**src/rtl/lap_recorder.sv**
```systemverilog
// Lap/split-time capture for the stopwatch: stores up to DEPTH laps, freezes the
// display briefly after each capture and lets the user browse stored laps.
module lap_recorder #(
    parameter int unsigned DEPTH      = 8,
    parameter int unsigned TIME_W     = 24,
    parameter int unsigned HOLD_TICKS = 1000
) (
    input  logic                    clk,
    input  logic                    rst,
    input  logic                    clk_en,
    input  logic                    counting,
    input  logic                    reset_timer,
    input  logic [TIME_W-1:0]       time_in,
    input  logic                    lap_btn,
    input  logic                    recall_btn,
    output logic [TIME_W-1:0]       disp_time,
    output logic [3:0]              disp_lap_idx,
    output logic [$clog2(DEPTH):0]  lap_count,
    output logic                    lap_mode,
    output logic                    full
);

    localparam int unsigned PTR_W  = $clog2(DEPTH);
    localparam int unsigned CNT_W  = PTR_W + 1;
    localparam int unsigned HOLD_W = $clog2(HOLD_TICKS);

    typedef enum logic [1:0] {
        LIVE   = 2'd0,
        HOLD   = 2'd1,
        RECALL = 2'd2
    } state_t;

    state_t              state, state_n;
    logic [PTR_W-1:0]    wr_ptr, wr_ptr_n;
    logic [PTR_W-1:0]    rd_idx, rd_idx_n;
    logic [CNT_W-1:0]    lap_count_n;
    logic [HOLD_W-1:0]   hold_cnt, hold_cnt_n;
    logic                prev_lap, prev_rec;
    logic                tick_seen;
    logic                wr_en;
    logic                lap_edge, rec_edge, can_cap;
    logic [PTR_W-1:0]    last_idx;
    logic [TIME_W-1:0]   lap_mem [DEPTH];

    assign lap_edge = prev_lap & ~lap_btn;
    assign rec_edge = prev_rec & ~recall_btn;
    assign full     = (lap_count == CNT_W'(DEPTH));
    assign can_cap  = lap_edge & counting & ~full;
    assign last_idx = PTR_W'(lap_count - CNT_W'(1));

    // Next-state logic; everything except rst is qualified by clk_en.
    always_comb begin
        state_n     = state;
        wr_ptr_n    = wr_ptr;
        rd_idx_n    = rd_idx;
        lap_count_n = lap_count;
        hold_cnt_n  = hold_cnt;
        wr_en       = 1'b0;
        if (clk_en) begin
            if (reset_timer) begin
                state_n     = LIVE;
                wr_ptr_n    = '0;
                rd_idx_n    = '0;
                lap_count_n = '0;
                hold_cnt_n  = '0;
            end else begin
                case (state)
                    LIVE, HOLD: begin
                        if (can_cap) begin
                            wr_en       = 1'b1;
                            wr_ptr_n    = wr_ptr + PTR_W'(1);
                            lap_count_n = lap_count + CNT_W'(1);
                            hold_cnt_n  = HOLD_W'(HOLD_TICKS - 1);
                            state_n     = HOLD;
                        end else if (state == HOLD) begin
                            if (hold_cnt == '0) state_n = LIVE;
                            else                hold_cnt_n = hold_cnt - HOLD_W'(1);
                        end else if (rec_edge && lap_count != '0) begin
                            rd_idx_n = '0;
                            state_n  = RECALL;
                        end
                    end
                    RECALL: begin
                        if (rec_edge) begin
                            if (CNT_W'(rd_idx) == lap_count - CNT_W'(1)) begin
                                rd_idx_n = '0;
                                state_n  = LIVE;
                            end else begin
                                rd_idx_n = rd_idx + PTR_W'(1);
                            end
                        end
                    end
                    default: state_n = LIVE;
                endcase
            end
        end
    end

    always_ff @(posedge clk) begin
        if (rst) begin
            state     <= LIVE;
            wr_ptr    <= '0;
            rd_idx    <= '0;
            lap_count <= '0;
            hold_cnt  <= '0;
            prev_lap  <= 1'b1;
            prev_rec  <= 1'b1;
            tick_seen <= 1'b0;
        end else begin
            state     <= state_n;
            wr_ptr    <= wr_ptr_n;
            rd_idx    <= rd_idx_n;
            lap_count <= lap_count_n;
            hold_cnt  <= hold_cnt_n;
            if (clk_en) begin
                prev_lap  <= lap_btn;
                prev_rec  <= recall_btn;
                tick_seen <= 1'b1;
            end
        end
    end

    // Lap storage is never cleared; lap_count defines which entries are valid.
    always_ff @(posedge clk) begin
        if (wr_en) lap_mem[wr_ptr] <= time_in;
    end

    // Live time is blanked until the first tick so the display reads zero out of reset.
    always_comb begin
        disp_time    = '0;
        disp_lap_idx = '0;
        lap_mode     = 1'b0;
        case (state)
            LIVE: begin
                if (tick_seen) disp_time = time_in;
            end
            HOLD: begin
                disp_time    = lap_mem[last_idx];
                disp_lap_idx = 4'(lap_count);
                lap_mode     = 1'b1;
            end
            RECALL: begin
                disp_time    = lap_mem[rd_idx];
                disp_lap_idx = 4'(CNT_W'(rd_idx) + CNT_W'(1));
                lap_mode     = 1'b1;
            end
            default: ;
        endcase
    end

endmodule

```
**config.mk**
```make
export PLATFORM = asap7
export DESIGN_NAME = lap_recorder
export DESIGN_NICKNAME = d
export VERILOG_FILES = /design/src/rtl/lap_recorder.sv
export SDC_FILE = /design/constraint.sdc
export NUM_CORES = 1
export LEC_CHECK = 0
export ABC_AREA = 1
export BUFFER_PORTS_ARGS = -buffer_cell BUFx2_ASAP7_75t_R
export CAP_MARGIN = 40
export CORE_ASPECT_RATIO = 1.75
export CORE_MARGIN = 1.5
export CORE_UTILIZATION = 25
export CORNER = TC
export DETAILED_ROUTE_END_ITERATION = 6
export REMOVE_ABC_BUFFERS = 1
export SYNTH_ARGS = -nofsm -noshare
export SYNTH_HDL_FRONTEND = slang
export SYNTH_SLANG_ARGS = --single-unit
export TNS_END_PERCENT = 100
```
**constraint.sdc**
```tcl
# times in ps, capacitances in fF
create_clock -name clk -period 380 [get_ports clk]
set_input_delay 0 -clock clk [delete_from_list [all_inputs] [get_ports clk]]
set_output_delay 0 -clock clk [all_outputs]
set_load 1 [all_outputs]
```
Word-level counts from Yosys, hierarchy flattened. Memory sizes are Yosys's and may differ from the RTL's. A register that Yosys moved wholly into a read port is not among the register bits. Index checks and enable logic that the tools add are counted.

Add/subtract/negate cells: 6. Equality and inequality tests: 12. Mux-type cells: 38. Bitwise operators: 7. Reduce and logical (&&, ||, !) cells: 14.

Operators with widths (number): $pmux 24 s3 (1); $mux 10 (5); $mux 3 (11); $mux 24 (1); $ne 3x3->1 const B (6); $mux 2 (7); $mux 4 (3); $logic_not 10->1 (1); $ne 5x5->1 const B (2); $sub 10x1->10 const B (1); $pmux 4 s2 (1); $mux 1 (7); $add 3x1->3 const B (2); $pmux 3 s2 (1); $reduce_and 6->1 (1); $reduce_bool 3->1 (2); $reduce_and 5->1 (1); $add 3x1->4 const B (1); $add 4x1->4 const B (1); $and 1x1->1 (4); $eq 3x4->1 (1); $eq 4x4->1 const B (1); $pmux 2 s2 (1); $reduce_and 4->1 (1); other kinds (10) (14).

Register bits after elaboration: 25. Bits in writable memories: 192. Input bits: 31. Output and inout bits: 34. Memories kept: 1.

Memories: lap_mem (depth 8, width 24, read ports 2, clocked after Yosys merged registers in 1, write ports 1, RTL line 43) `logic [TIME_W-1:0] lap_mem [DEPTH];`.

Logic depth before layout (Yosys ltp). Gate-level depths: netlist (run 1).

Depth after elaboration: 10. Mapped depth: 10. Gate-level depth less buffers: 9.

Worst setup path after synthesis (run 1). No wires, ideal clock.

Kind: register to register. Start: register state[1]. End: register hold_cnt[7]. Arrival: 295.1 ps. Required time: 358.5 ps. Path slack: 63.4 ps. Cell stages (with the launch flop): 9. Buffers on the path: 0. Clock period less this slack: 316.6 ps. Path through: DFFHQNx1 > INVx1 > NOR2x1 > INVx1 > AOI21x1 > OAI21x1 > INVx1 > OR2x2 > AOI21x1.

Longest elaborated chain between the ends: 4.

Ends and longest elaborated chain: start, declared (RTL line 33) `state_t state, state_n;`; start signal, assigned (RTL line 110) `state <= state_n;`; $eq 2x1->1 / $logic_not 2->1 (equally long branches) (RTL line 67, 75); $reduce_or 2->1 (RTL line 67) `case (state)`; $reduce_bool 2->1 (no source line); $reduce_and 4->1 (no source line) (*); end signal, assigned (RTL line 114) `hold_cnt <= hold_cnt_n;`; end, declared (RTL line 37) `logic [HOLD_W-1:0] hold_cnt, hold_cnt_n;`.

Every way passes the cells marked *; elsewhere a longest branch is shown, timed or not. A chain may end at the register's enable or synchronous reset.

==> results of run 1 <==
[per-stage QoR]
step	power (µW)	setup WS, ps	area, µm²	hold slack [ps]
global route	1660	-3.73	221	0.828
floorplan	1070	-488	187	-5.29
global placement	1140	31.2	206	19.2
CTS	1620	1.37	219	0.0207
detailed placement	1140	32.6	206	20.6
finish	1620	5.39	221	2.77
[worst register-to-register path: cells and delay by family, from the launching register on]
| kind | cells | stage delay, ps |
|---|---|---|
| DFF | 1 | 68 |
| AOI/OAI and AO/OA | 1 | 41 |
| buffers and inverters | 3 | 100 |
| and+or+nand+nor | 3 | 142 |
[state kept, by name, indices dropped and copies added, names as in the netlist, named ones only]
register and count:
prev_lap 1, hold_cnt 10, lap_count 4, tick_seen 1, lap_mem 192, wr_ptr 3, state 2, rd_idx 3
prev_rec 1
[power groups by stage]
stage / Sequential [µW] / Clock (µW) / Combinational (µW)
2_1_floorplan: 801 / 0 / 266
3_3_place_gp: 800 / 0 / 335
3_5_place_dp: 802 / 0 / 338
4_1_cts: 778 / 488 / 358
5_1_grt: 777 / 508 / 378
6_report: 777 / 486 / 362
[repair_timing]
action | 4_1_cts | 5_1_grt
pin swaps | 1 | 5
hold endpoints to repair | 217 | 0
resized for setup | 10 | 27
hold buffers | 101 | 0
gates cloned | 0 | 2
setup buffers | 7 | 5
setup endpoints to repair | 24 | 21
[cell families after synthesis]
logic type | Yosys count | share of synthesized area
xor+xnor | 6 | 0.00486
buf+inv | 273 | 0.0856
simple gates | 449 | 0.208
compound gates | 711 | 0.378
flops | 220 | 0.324
[routing by layer]
metal / wire length, µm / vias to the layer above
M1: - / 6002
M2: 2100 / 9200
M5: 131 / 0
M4: 577 / 99
M7: 0 / -
M6: 0 / 0
M3: 3310 / 1133
[worst paths after layout]
path / slack (ps) / cells past startpoint / to / startpoint
worst max register to register: 17 / 7 / lap_mem[1][15] / state[1]
worst max-delay path: 5 / 8 / disp_time[19] / register
worst min register to register: 64 / 2 / lap_mem[3][20] / lap_mem[3][20]
worst min-delay path: 3 / 5 / lap_mem[2][23] / time_in[23]
[cell usage after synthesis (all sizes together), types with 2 or more instances]
cell type / count / area share
AO21: 340 / 0.15
DFFHQN: 220 / 0.32
NAND2: 212 / 0.095
BUF: 149 / 0.058
INV: 124 / 0.028
OAI21: 109 / 0.064
OA21: 77 / 0.040
OR4: 73 / 0.038
AOI21: 55 / 0.032
OR3: 52 / 0.023
NOR2: 51 / 0.023
AOI22: 41 / 0.030
AO22: 32 / 0.021
AND2: 28 / 0.012
AND3: 26 / 0.011
OA22: 17 / 0.013
OAI22: 15 / 0.011
OA211: 14 / 0.0082
AO221: 6 / 0.0044
NAND3: 6 / 0.0055
XOR2: 5 / 0.0040
AO32: 2 / 0.0012
AOI211: 2 / 0.0018
[layout make-up]
class,count,share of cell area
tap,274,0.0362
clock inverter,3,0.00225
timing repair buffer,242,0.0942
inverter,124,0.0257
multi-input combinational,1166,0.531
clock buffer,17,0.0190
sequential,220,0.291
==> impl.org, run 1 <==
** Setup path
- For the worst setup path, the data arrival time is 375 ps.
- Top cell family by delay on the critical path :: flip-flops
- At the worst endpoint, the required time is 380 ps.
- Critical path type :: register to output port
- Launching element type of the critical path :: register
- Highest-delay cell along the critical path :: DFFHQNx2_ASAP7_75t_R
- Traced cell by cell, the critical path runs through BUFx12f > AO21x1 > AO21x1 > AND3x1 > NOR2x1 > AOI22x1 > NAND2x1 > BUFx2.
- Along the worst path, the maximum fanout reaches 91.
- The largest single stage delay on the critical path is 77 ps.
- Crit path buffers/inverters :: 2
- Most used cell, CP :: AO21x1_ASAP7_75t_R
- Category of the worst setup path capture point :: output port

** Finish
- Fill cells in the final layout number 3,518.
- At the end of the flow the core is filled with cells to 0.281.
- Sequential cell area :: 64.2 µm²
- The count of cells in the finished layout, fillers not included, comes to 2,046.
- Top library cells by usage in the layout, fill and taps aside :: 340 x AO21x1_ASAP7_75t_R, 216 x DFFHQNx1_ASAP7_75t_R, 208 x NAND2x1_ASAP7_75t_R
- Area growth from synthesis to layout :: 11.3%
- Fraction of final layout cells sized beyond drive strength 1 :: 0.240
- Total area of multi-input combinational cells :: 117 µm²
- Antenna Diode Count :: 0
- Commonest non-fill, non-tap cell in the layout :: AO21x1_ASAP7_75t_R
- In the final design database the tool counted 1,798 nets.

** Die
- Chip Width :: 24.3 µm
- Placeable Area :: 785 µm²
- Initial Utilization :: 0.252
- Area of the die :: 977 µm²
- In this run the count of I/O pins placed on the die edge is 65.
- In this run the core area contains 137 standard-cell rows.
- In this run the vertical extent of the chip is 40.2 µm.

** Routing
- The count of nets left with antenna violations once routing finished came out at 0.
- The first TritonRoute pass finished after 4 iterations.
- Vias per cell :: 8.03
- WL final :: 6130 µm
- Detailed routing inserted a total of 16,434 vias.
- Routed length per instance :: 2.99 µm
- 1st-iter DRT viols :: 252
- DRC Markers :: 0

** Pwr
- Seq pwr share :: 0.478
- Of the total power, combinational logic draws 0.223.
- Pwr per Cell Area :: 7370 mW/mm²
- Switching part of the total :: 0.288
- VDD IR max :: 0.00289 V
- Cell leakage power :: 0.211 µW
- Part of the total power dissipated in the clock network :: 0.299
- The analysis attributes to net switching a power of 469 µW.
- Cell internal pwr :: 1160 µW

** Flow run
- Number of maximum-capacitance violations :: 0

** Placed design
- At the end of routability-driven placement, the weighted congestion stood at 0.568.
- Total of buffers placed on input and output ports :: 64
- Dpl hpwl :: 3900 µm
- Number of cells in the design after placement :: 1,911

** Global routing
- The total overflow left after global routing is 0.
- Highest-utilization routing layer at the global route stage :: M3
- Entering global routing, the biggest net connects 92 pins.
- The via count of the first global-routing pass came to 14,612.
- In the global route stage, M2 resource usage came out at 0.155.
- Gr usage total :: 0.0721
- First-pass GRT wire length :: 8810 µm
- M4 layer usage reported by global route :: 0.0107
- M3 track utilization from global routing :: 0.166

** STA
- In this run the tightest slew margin relative to its limit is 0.429.
- Total negative slack :: 0 ps
- Hold Vio Cnt, Final :: 0
- Max-slew violation count :: 0
- Derived from the worst setup path, the maximum achievable clock frequency is 2670 MHz.
- Final cycle utilization of the critical path :: 0.986
- For the finished layout, the period the worst path requires is 375 ps.
- Setup repair after global routing could not meet its margin everywhere.
- Between clock sinks in the finished design, the worst skew comes to 7.00 ps.
- Setup violations remaining at the end of the flow were counted as 0.
- Worst-Margin Slew :: 183 ps

** Yosys
- Distinct cells, synth :: 34
- Cells after Synth :: 1,659
- After synthesis, the mean cell area works out to 0.119 µm².
- Post-synthesis sequential area ratio :: 0.324
- Synthesis inferred 220 register bits.
- In the synthesized netlist the dominant register cell turns out to be DFFHQNx1_ASAP7_75t_R.
- Fraction of registers with async set/reset :: 0
- Summing every instance area after synthesis gives 198 µm².
- Total number of yosys warnings :: 1

** CTS
- TritonCTS built the clock tree.
- Maximum level of the CTS H-tree :: 1
- Counting the buffers created by CTS gives 13.
- CTS max path bufs :: 3
- After clock tree synthesis, the clock-pin slew on the worst setup and hold paths is 20 ps.
- The tree is rooted in a BUFx8_ASAP7_75t_R.
- The clock reaches the later pin of the worst-skew pair after 81 ps.
- The clock drives 220 sinks.

** Status
- Run status :: finished, final reports clean

** Min path
- The path class of the tightest hold or removal check is input pin to register.
Power figures use the tool's default switching activity.
==> run 2: changes to the inputs <==
==> constraint.sdc (replaced) <==
# times in ps, capacitances in fF
create_clock -name clk -period 462 [get_ports clk]
set_input_delay 0 -clock clk [delete_from_list [all_inputs] [get_ports clk]]
set_output_delay 0 -clock clk [all_outputs]
set_load 1 [all_outputs]
==> run 2 against run 1 <==
Effect of this change:
- sequential share of layout area grew 0.35 points
- clock skew down 0.54 ps
- clock-buffer cell count rose by 1
- worst hold slack worse by 0.61 ps
- sequential power shrank 18%
- global-route usage hardly changed
- total power decreased by 18%
- routed wire length is 0.39% lower
- clock power down 16%
- largest power group unchanged
==> impl.org, run 2 (synthesis results as in run 1) <==
** Status
- The run finished with clean final reports.

** Routing
- Routed length per instance :: 3.01 µm
- For this run, design rule violations remaining after detail routing come to 0.
- Dividing the detail-routed via count by the number of cells gives 8.03.
- 1st-iter DRT viols :: 319
- WL final :: 6100 µm
- Once detail routing completed, the nets flagged for antenna violations numbered 0.
- Total number of vias :: 16,297
- The first TritonRoute pass finished after 4 iterations.

** Finish
- The area growth from synthesis to layout is 9.98%.
- Commonest non-fill, non-tap cell in the layout :: AO21x1_ASAP7_75t_R
- Excluding fillers, the count of instances in the completed layout stands at 2,030.
- In the final layout, the share of cells above drive strength 1 is 0.230.
- After routing the design area is 218 µm².
- At the end of the flow, the number of nets in the layout was 1,782.
- The top cell types in the final layout, fill and taps aside, are 340 x AO21x1_ASAP7_75t_R, 217 x DFFHQNx1_ASAP7_75t_R, 209 x NAND2x1_ASAP7_75t_R.
- Counting flops per register, the top entry is lap_mem.
- The repair_antennas step left the layout with diodes totalling 0.
- The register with the most flip-flops in the layout has 192 of them.
- In the final layout, the registers with the most flip-flops are lap_mem: 192 flops, hold_cnt: 10 flops, lap_count: 4 flops.
- Fill cells in the final layout number 3,525.

** Global routing
- Entering global routing, the biggest net connects 92 pins.
- The global routing stage identified its most utilized layer as M3.
- For this run, global-route usage on M4 was measured as 0.0113.
- Gr usage total :: 0.0723
- Summed over all layers, the global routing overflow is 0.
- The via count of the first global-routing pass was 14,788.
- Global Route M2 Usage :: 0.153
- For this run, global-route usage on M3 was measured as 0.168.
- The first global-routing pass estimated 8830 µm of wire.

** Pwr
- Dividing total power by cell area gives a power density of 6130 mW/mm².
- VDD sags by at most 0.00236 V.
- The analysis attributes to cell leakage a power of 0.205 µW.
- Overall Power :: 1340 µW

** Setup path
- Maximum net fanout on the critical path :: 14
- Data required time at the worst endpoint :: 462 ps
- Critical path type :: register to output port
- Data arrives at the worst endpoint at 436 ps.
- The worst setup path is captured at an output port.
- STA classifies the critical path startpoint as a register.

** Die
- Number of top-level design ports :: 65
- Number of placement rows :: 137
- Initial Utilization :: 0.252
- The die is 40.2 µm tall.
- The die is 24.3 µm wide.
- Placeable Area :: 785 µm²
- The floorplan step defined a die boundary enclosing 977 µm².

** STA
- Timing would allow up to 2290 MHz.
- Total negative slack :: 0 ps
- Of the available clock period, the critical path in the final layout requires 0.943.
- Once routing completed, OpenROAD measured the worst setup slack at 26.2 ps.
- Setup repair after global routing left no endpoint under its margin.
- Clock skew on the completed layout was measured at 6.46 ps.
- Max transition margin :: 0.425
- For the finished layout, the period the worst path requires is 436 ps.
- Max-slew violation count :: 0
- For the pin with the worst max-slew slack, the measured transition is 184 ps.
- Setup violations remaining at the end of the flow were counted as 0.
- The final count of hold timing violations was 0.

** Placed design
- Detailed placement ended at an HPWL of 3880 µm.
- Pre-CTS setup slack :: 61.9 ps
- Port buffering added 64 buffers.
- Routability-driven placement finished with a final weighted congestion of 0.572.
- In this run the cell area measured after placement is 205 µm².
- Number of cells in the design after placement :: 1,904

** Flow run
- Across the run, the number of max-cap violations was 0.

** CTS
- Clock transition at the registers of the reported paths :: 19 ps
- Root buffer selected by CTS :: BUFx8_ASAP7_75t_R
- CTS built an H-tree with a depth of 1.
- Clock insertion delay at the later pin of the skew report :: 81 ps
- The clock drives 220 sinks.
- Post CTS Setup Buffer Count :: 0
- TritonCTS built the clock tree.
- CTS max path bufs :: 3
- Inserted Clock Buffers :: 13

** Min path
- The min-delay analysis places its worst path in the category input pin to register.
run 2: changes by cell type in the layout (fill, tap and decap cells not counted), moves of 2 or more:
cell | before | now
BUFx4_ASAP7_75t_R | 3 | 0
INVx5_ASAP7_75t_R | 2 | 0
BUFx12f_ASAP7_75t_R | 2 | 0
BUFx2_ASAP7_75t_R | 168 | 172
BUFx5_ASAP7_75t_R | 3 | 0
BUFx6f_ASAP7_75t_R | 21 | 14
BUFx4f_ASAP7_75t_R | 4 | 0
INVx1_ASAP7_75t_R | 115 | 117
run 2: what timing repair did:
item / 4_1_cts / 5_1_grt
setup endpoints to repair: 0 / 3
hold buffers: 105 / 0
hold endpoints to repair: 216 / 0
gates resized for setup: 0 / 2
run 2: final cells by class:
cell class                 instances  area [µm²]  share of cell area
sequential                       220        64.2               0.295
inverter                         124        5.55              0.0255
tap                              274        7.99              0.0367
clock inverter                     2       0.423             0.00194
clock buffer                      18        4.36              0.0200
multi-input combinational       1166         117               0.537
timing repair buffer             226        18.4              0.0843
run 2: metrics by stage:
stage	util	hold slack (ps)
after global placement	0.261	19.1
after global routing	0.278	3.41
final	0.278	2.16
after CTS	0.277	0.0425
after detailed placement	0.261	19.7
after floorplan	-	-5.29
run 2: report_power, final:
part	internal (µW)	leakage, µW	switching, µW
Combinational	140	0.150	149
Clock	200	0.00699	207
Sequential	612	0.0478	27.3
run 2: path summary, 6_finish.rpt:
path | startpoint | endpoint | slack (ps) | cells after the start
setup / recovery | lap_count[0] | disp_time[7] | 26 | 9
hold / removal | time_in[7] | lap_mem[4][7] | 2 | 5
setup reg to reg | lap_count[1] | lap_mem[2][3] | 59 | 9
hold reg to reg | lap_mem[3][20] | lap_mem[3][20] | 63 | 2
run 2: worst max-delay path: stages, from the launching register on:
cell                  delay (ps)
DFFHQNx1_ASAP7_75t_R          65
BUFx3_ASAP7_75t_R             45
XOR2x2_ASAP7_75t_R            43
INVx1_ASAP7_75t_R             47
BUFx6f_ASAP7_75t_R            45
OA21x2_ASAP7_75t_R            28
OA21x2_ASAP7_75t_R            17
AO21x1_ASAP7_75t_R            23
NAND2x1_ASAP7_75t_R           15
BUFx2_ASAP7_75t_R             22
run 2: metal layers:
metal / routed length [µm] / vias up
M6: 0 / 0
M4: 548 / 115
M5: 133 / 2
M7: 0 / -
M3: 3300 / 1136
M2: 2120 / 9074
M1: - / 5970
==> run 3: changes to the inputs <==
==> constraint.sdc (replaced) <==
# times in ps, capacitances in fF
create_clock -name clk -period 462 [get_ports clk]
set_input_delay 23.1 -clock clk [delete_from_list [all_inputs] [get_ports clk]]
set_output_delay 23.1 -clock clk [all_outputs]
set_load 1 [all_outputs]
==> run 3 against run 2 <==
Effect of this change:
- total power rose by 1.0%
- global-route usage decreased by 0.10 points
- routed wire length shrank 2.2%
- core utilization down 0.32 points
- critical endpoint is now disp_time[19]
- largest power group unchanged
==> impl.org, run 3 (synthesis results as in run 1) <==
** Global routing
- Aggregate global routing overflow :: 0
- Pin count of the biggest net entering global routing :: 92
- Gr usage total :: 0.0713
- First-pass GRT wire length :: 8720 µm
- Via count of the first global-routing pass :: 14,433

** Finish
- Of the cells placed in the final design, the portion with a size suffix greater than 1 is 0.212.
- Area of all placed cells without fillers :: 215 µm²
- In the layout the commonest cells are 340 x AO21x1_ASAP7_75t_R, 218 x DFFHQNx1_ASAP7_75t_R, 209 x NAND2x1_ASAP7_75t_R.
- Top register by number of flip-flops :: lap_mem
- Commonest non-fill, non-tap cell in the layout :: AO21x1_ASAP7_75t_R
- The count of cells in the finished layout, fillers not included, comes to 1,991.
- Number of fillers in the final layout :: 3,487
- Total area of multi-input combinational cells :: 117 µm²
- The largest registers in the layout are lap_mem: 192 flops, hold_cnt: 10 flops, lap_count: 4 flops.
- Number of flip-flops under the largest register name :: 192
- In the final design database the tool counted 1,742 nets.
- Measured on the finished design, the core utilization comes to 0.274.
- The area growth from synthesis to layout is 8.71%.
- Antenna Diode Count :: 0
- Sequential cell area :: 64.2 µm²

** Die
- Number of top-level design ports :: 65
- For this configuration, the core starts out at a cell density of 0.252.
- Area of the die :: 977 µm²
- Placeable Area :: 785 µm²
- In this run the core area contains 137 standard-cell rows.
- Chip Width :: 24.3 µm
- The die is 40.2 µm tall.

** Pwr
- VDD IR max :: 0.00266 V
- Cell leakage power :: 0.203 µW
- Pwr per Cell Area :: 6270 mW/mm²

** STA
- Final setup violation count :: 0
- The final count of hold timing violations came to 0.
- The number of slew-limit violations in the final report is 0.
- Across the routed clock network, the largest skew measured is 8.50 ps.
- Total negative slack :: 0 ps
- Unrepaired setup endpoints after global routing :: no
- For this run, the top clock speed supported by timing is 2250 MHz.
- Worst-Margin Slew :: 245 ps
- In the finished design, the share of the clock period the worst path needs comes to 0.962.
- Min cycle time layout :: 444 ps
- Measured against its own limit, the worst slew margin works out to 0.234.

** CTS
- Clock-pin slew was measured on the worst setup and hold paths at 20 ps.
- Clock insertion delay at the later pin of the skew report :: 84 ps
- CTS built an H-tree with a depth of 1.
- Clock tree synthesis inserted a total of 13 buffers.
- For this design, the sink count on the clock tree is 220.
- TritonCTS built the clock tree.
- The cell sitting at the root of the clock tree is a BUFx8_ASAP7_75t_R.
- In this run the deepest clock path goes through 3 buffers.

** Placed design
- Dpl hpwl :: 3790 µm
- Total of buffers placed on input and output ports :: 64
- Number of cells in the design after placement :: 1,903
- DP Area :: 205 µm²
- At the end of routability-driven placement, the weighted congestion stood at 0.562.

** Setup path
- Category of the worst setup path capture point :: output port
- Data required time at the worst endpoint :: 439 ps
- Maximum net fanout on the critical path :: 28
- Arrival time at the worst endpoint :: 421 ps
- Critical path type :: register to output port
- Worst Setup SP :: lap_count[0]
- The worst register-to-register path begins at state[1].
- Maximum cell stage delay along the critical path :: 69 ps
- Highest-delay cell along the critical path :: DFFHQNx1_ASAP7_75t_R
- In this design, the largest share of critical-path delay is due to buffers and inverters.
- Crit path buffers/inverters :: 3
- Cell chain of the critical path :: BUFx4f > NOR2x1 > BUFx4 > AO22x1 > AO21x1 > OA21x2 > OAI21x1 > NAND2x1 > BUFx2
- STA classifies the critical path startpoint as a register.

** Routing
- Remaining antenna violation count :: 0
- For this block, wires on M2 add up to 2100 µm.
- After the first detailed-routing iteration, the DRC count stood at 287.
- The final layout contains routed wiring with a total length of 5970 µm.
- M3 routed wirelength :: 3220 µm
- Routed length per instance :: 3.00 µm
- Summing over every cut layer, the via total after detailed routing is 15,980.
- Count of TritonRoute iterations in the first routing pass :: 4
- The routed design uses 542 µm of M4 wire.
- For this run, design rule violations remaining after detail routing come to 0.
- Vias per cell :: 8.03

** Status
- Run status :: finished, final reports clean

** Min path
- The path class of the tightest hold or removal check is input pin to register.
- In this run the most critical hold path is launched from time_in[22].

** Flow run
- Number of maximum-capacitance violations :: 0
## run 3: stage by stage
| step | hold slack, ps | setup WS (ps) | total power [µW] |
|---|---|---|---|
| 6_report | 3.68 | 17.7 | 1350 |
| 5_1_grt | 0.902 | 1.63 | 1380 |
| 4_1_cts | 0.00613 | 5.30 | 1350 |
| 3_5_place_dp | 42.8 | 45.8 | 934 |
| 3_3_place_gp | 42.0 | 48.6 | 931 |
| 2_1_floorplan | 17.8 | -406 | 877 |
## run 3: cell type report
type	instances	area share
repair buffers	186	0.0716
multi-input cells	1166	0.543
clock inverters	2	0.00230
well taps	274	0.0371
flip-flops and latches	220	0.298
inverters	124	0.0259
clock buffers	19	0.0219
## run 3: metal layers
metal,GRT usage,part of all wire
M2,0.154,0.35
M3,0.165,0.54
M4,0.0102,0.091
M5,0.0107,0.018
M6,0,0
M7,0,0
## run 3: timing repair
action                                  4_1_cts  5_1_grt
hold buffers                                 64        0
endpoints found under the setup margin        7       14
gates resized for setup                       1        5
hold endpoints to repair                    108        0
setup buffers                                 3        0
pin swaps                                     1        0
## run 3: worst min-delay path: stages
cell and delay [ps]:
BUFx2_ASAP7_75t_R 16, BUFx2_ASAP7_75t_R 20, BUFx2_ASAP7_75t_R 19, OA21x2_ASAP7_75t_R 22
## run 3: report_power, final
part,switching [µW],leakage (µW),internal (µW)
registers,26.3,0.0478,612
clock network,209,0.00758,216
logic,149,0.147,137
total,383,0.203,966
## run 3: path summary, 6_finish.rpt
| kind | end | slack, ps | cells past startpoint |
|---|---|---|---|
| worst min-delay path | lap_mem[2][22] | 4 | 4 |
| worst max-delay path | disp_time[19] | 18 | 9 |
| worst min register to register | lap_mem[3][10] | 64 | 2 |
| worst max register to register | lap_mem[2][13] | 40 | 10 |
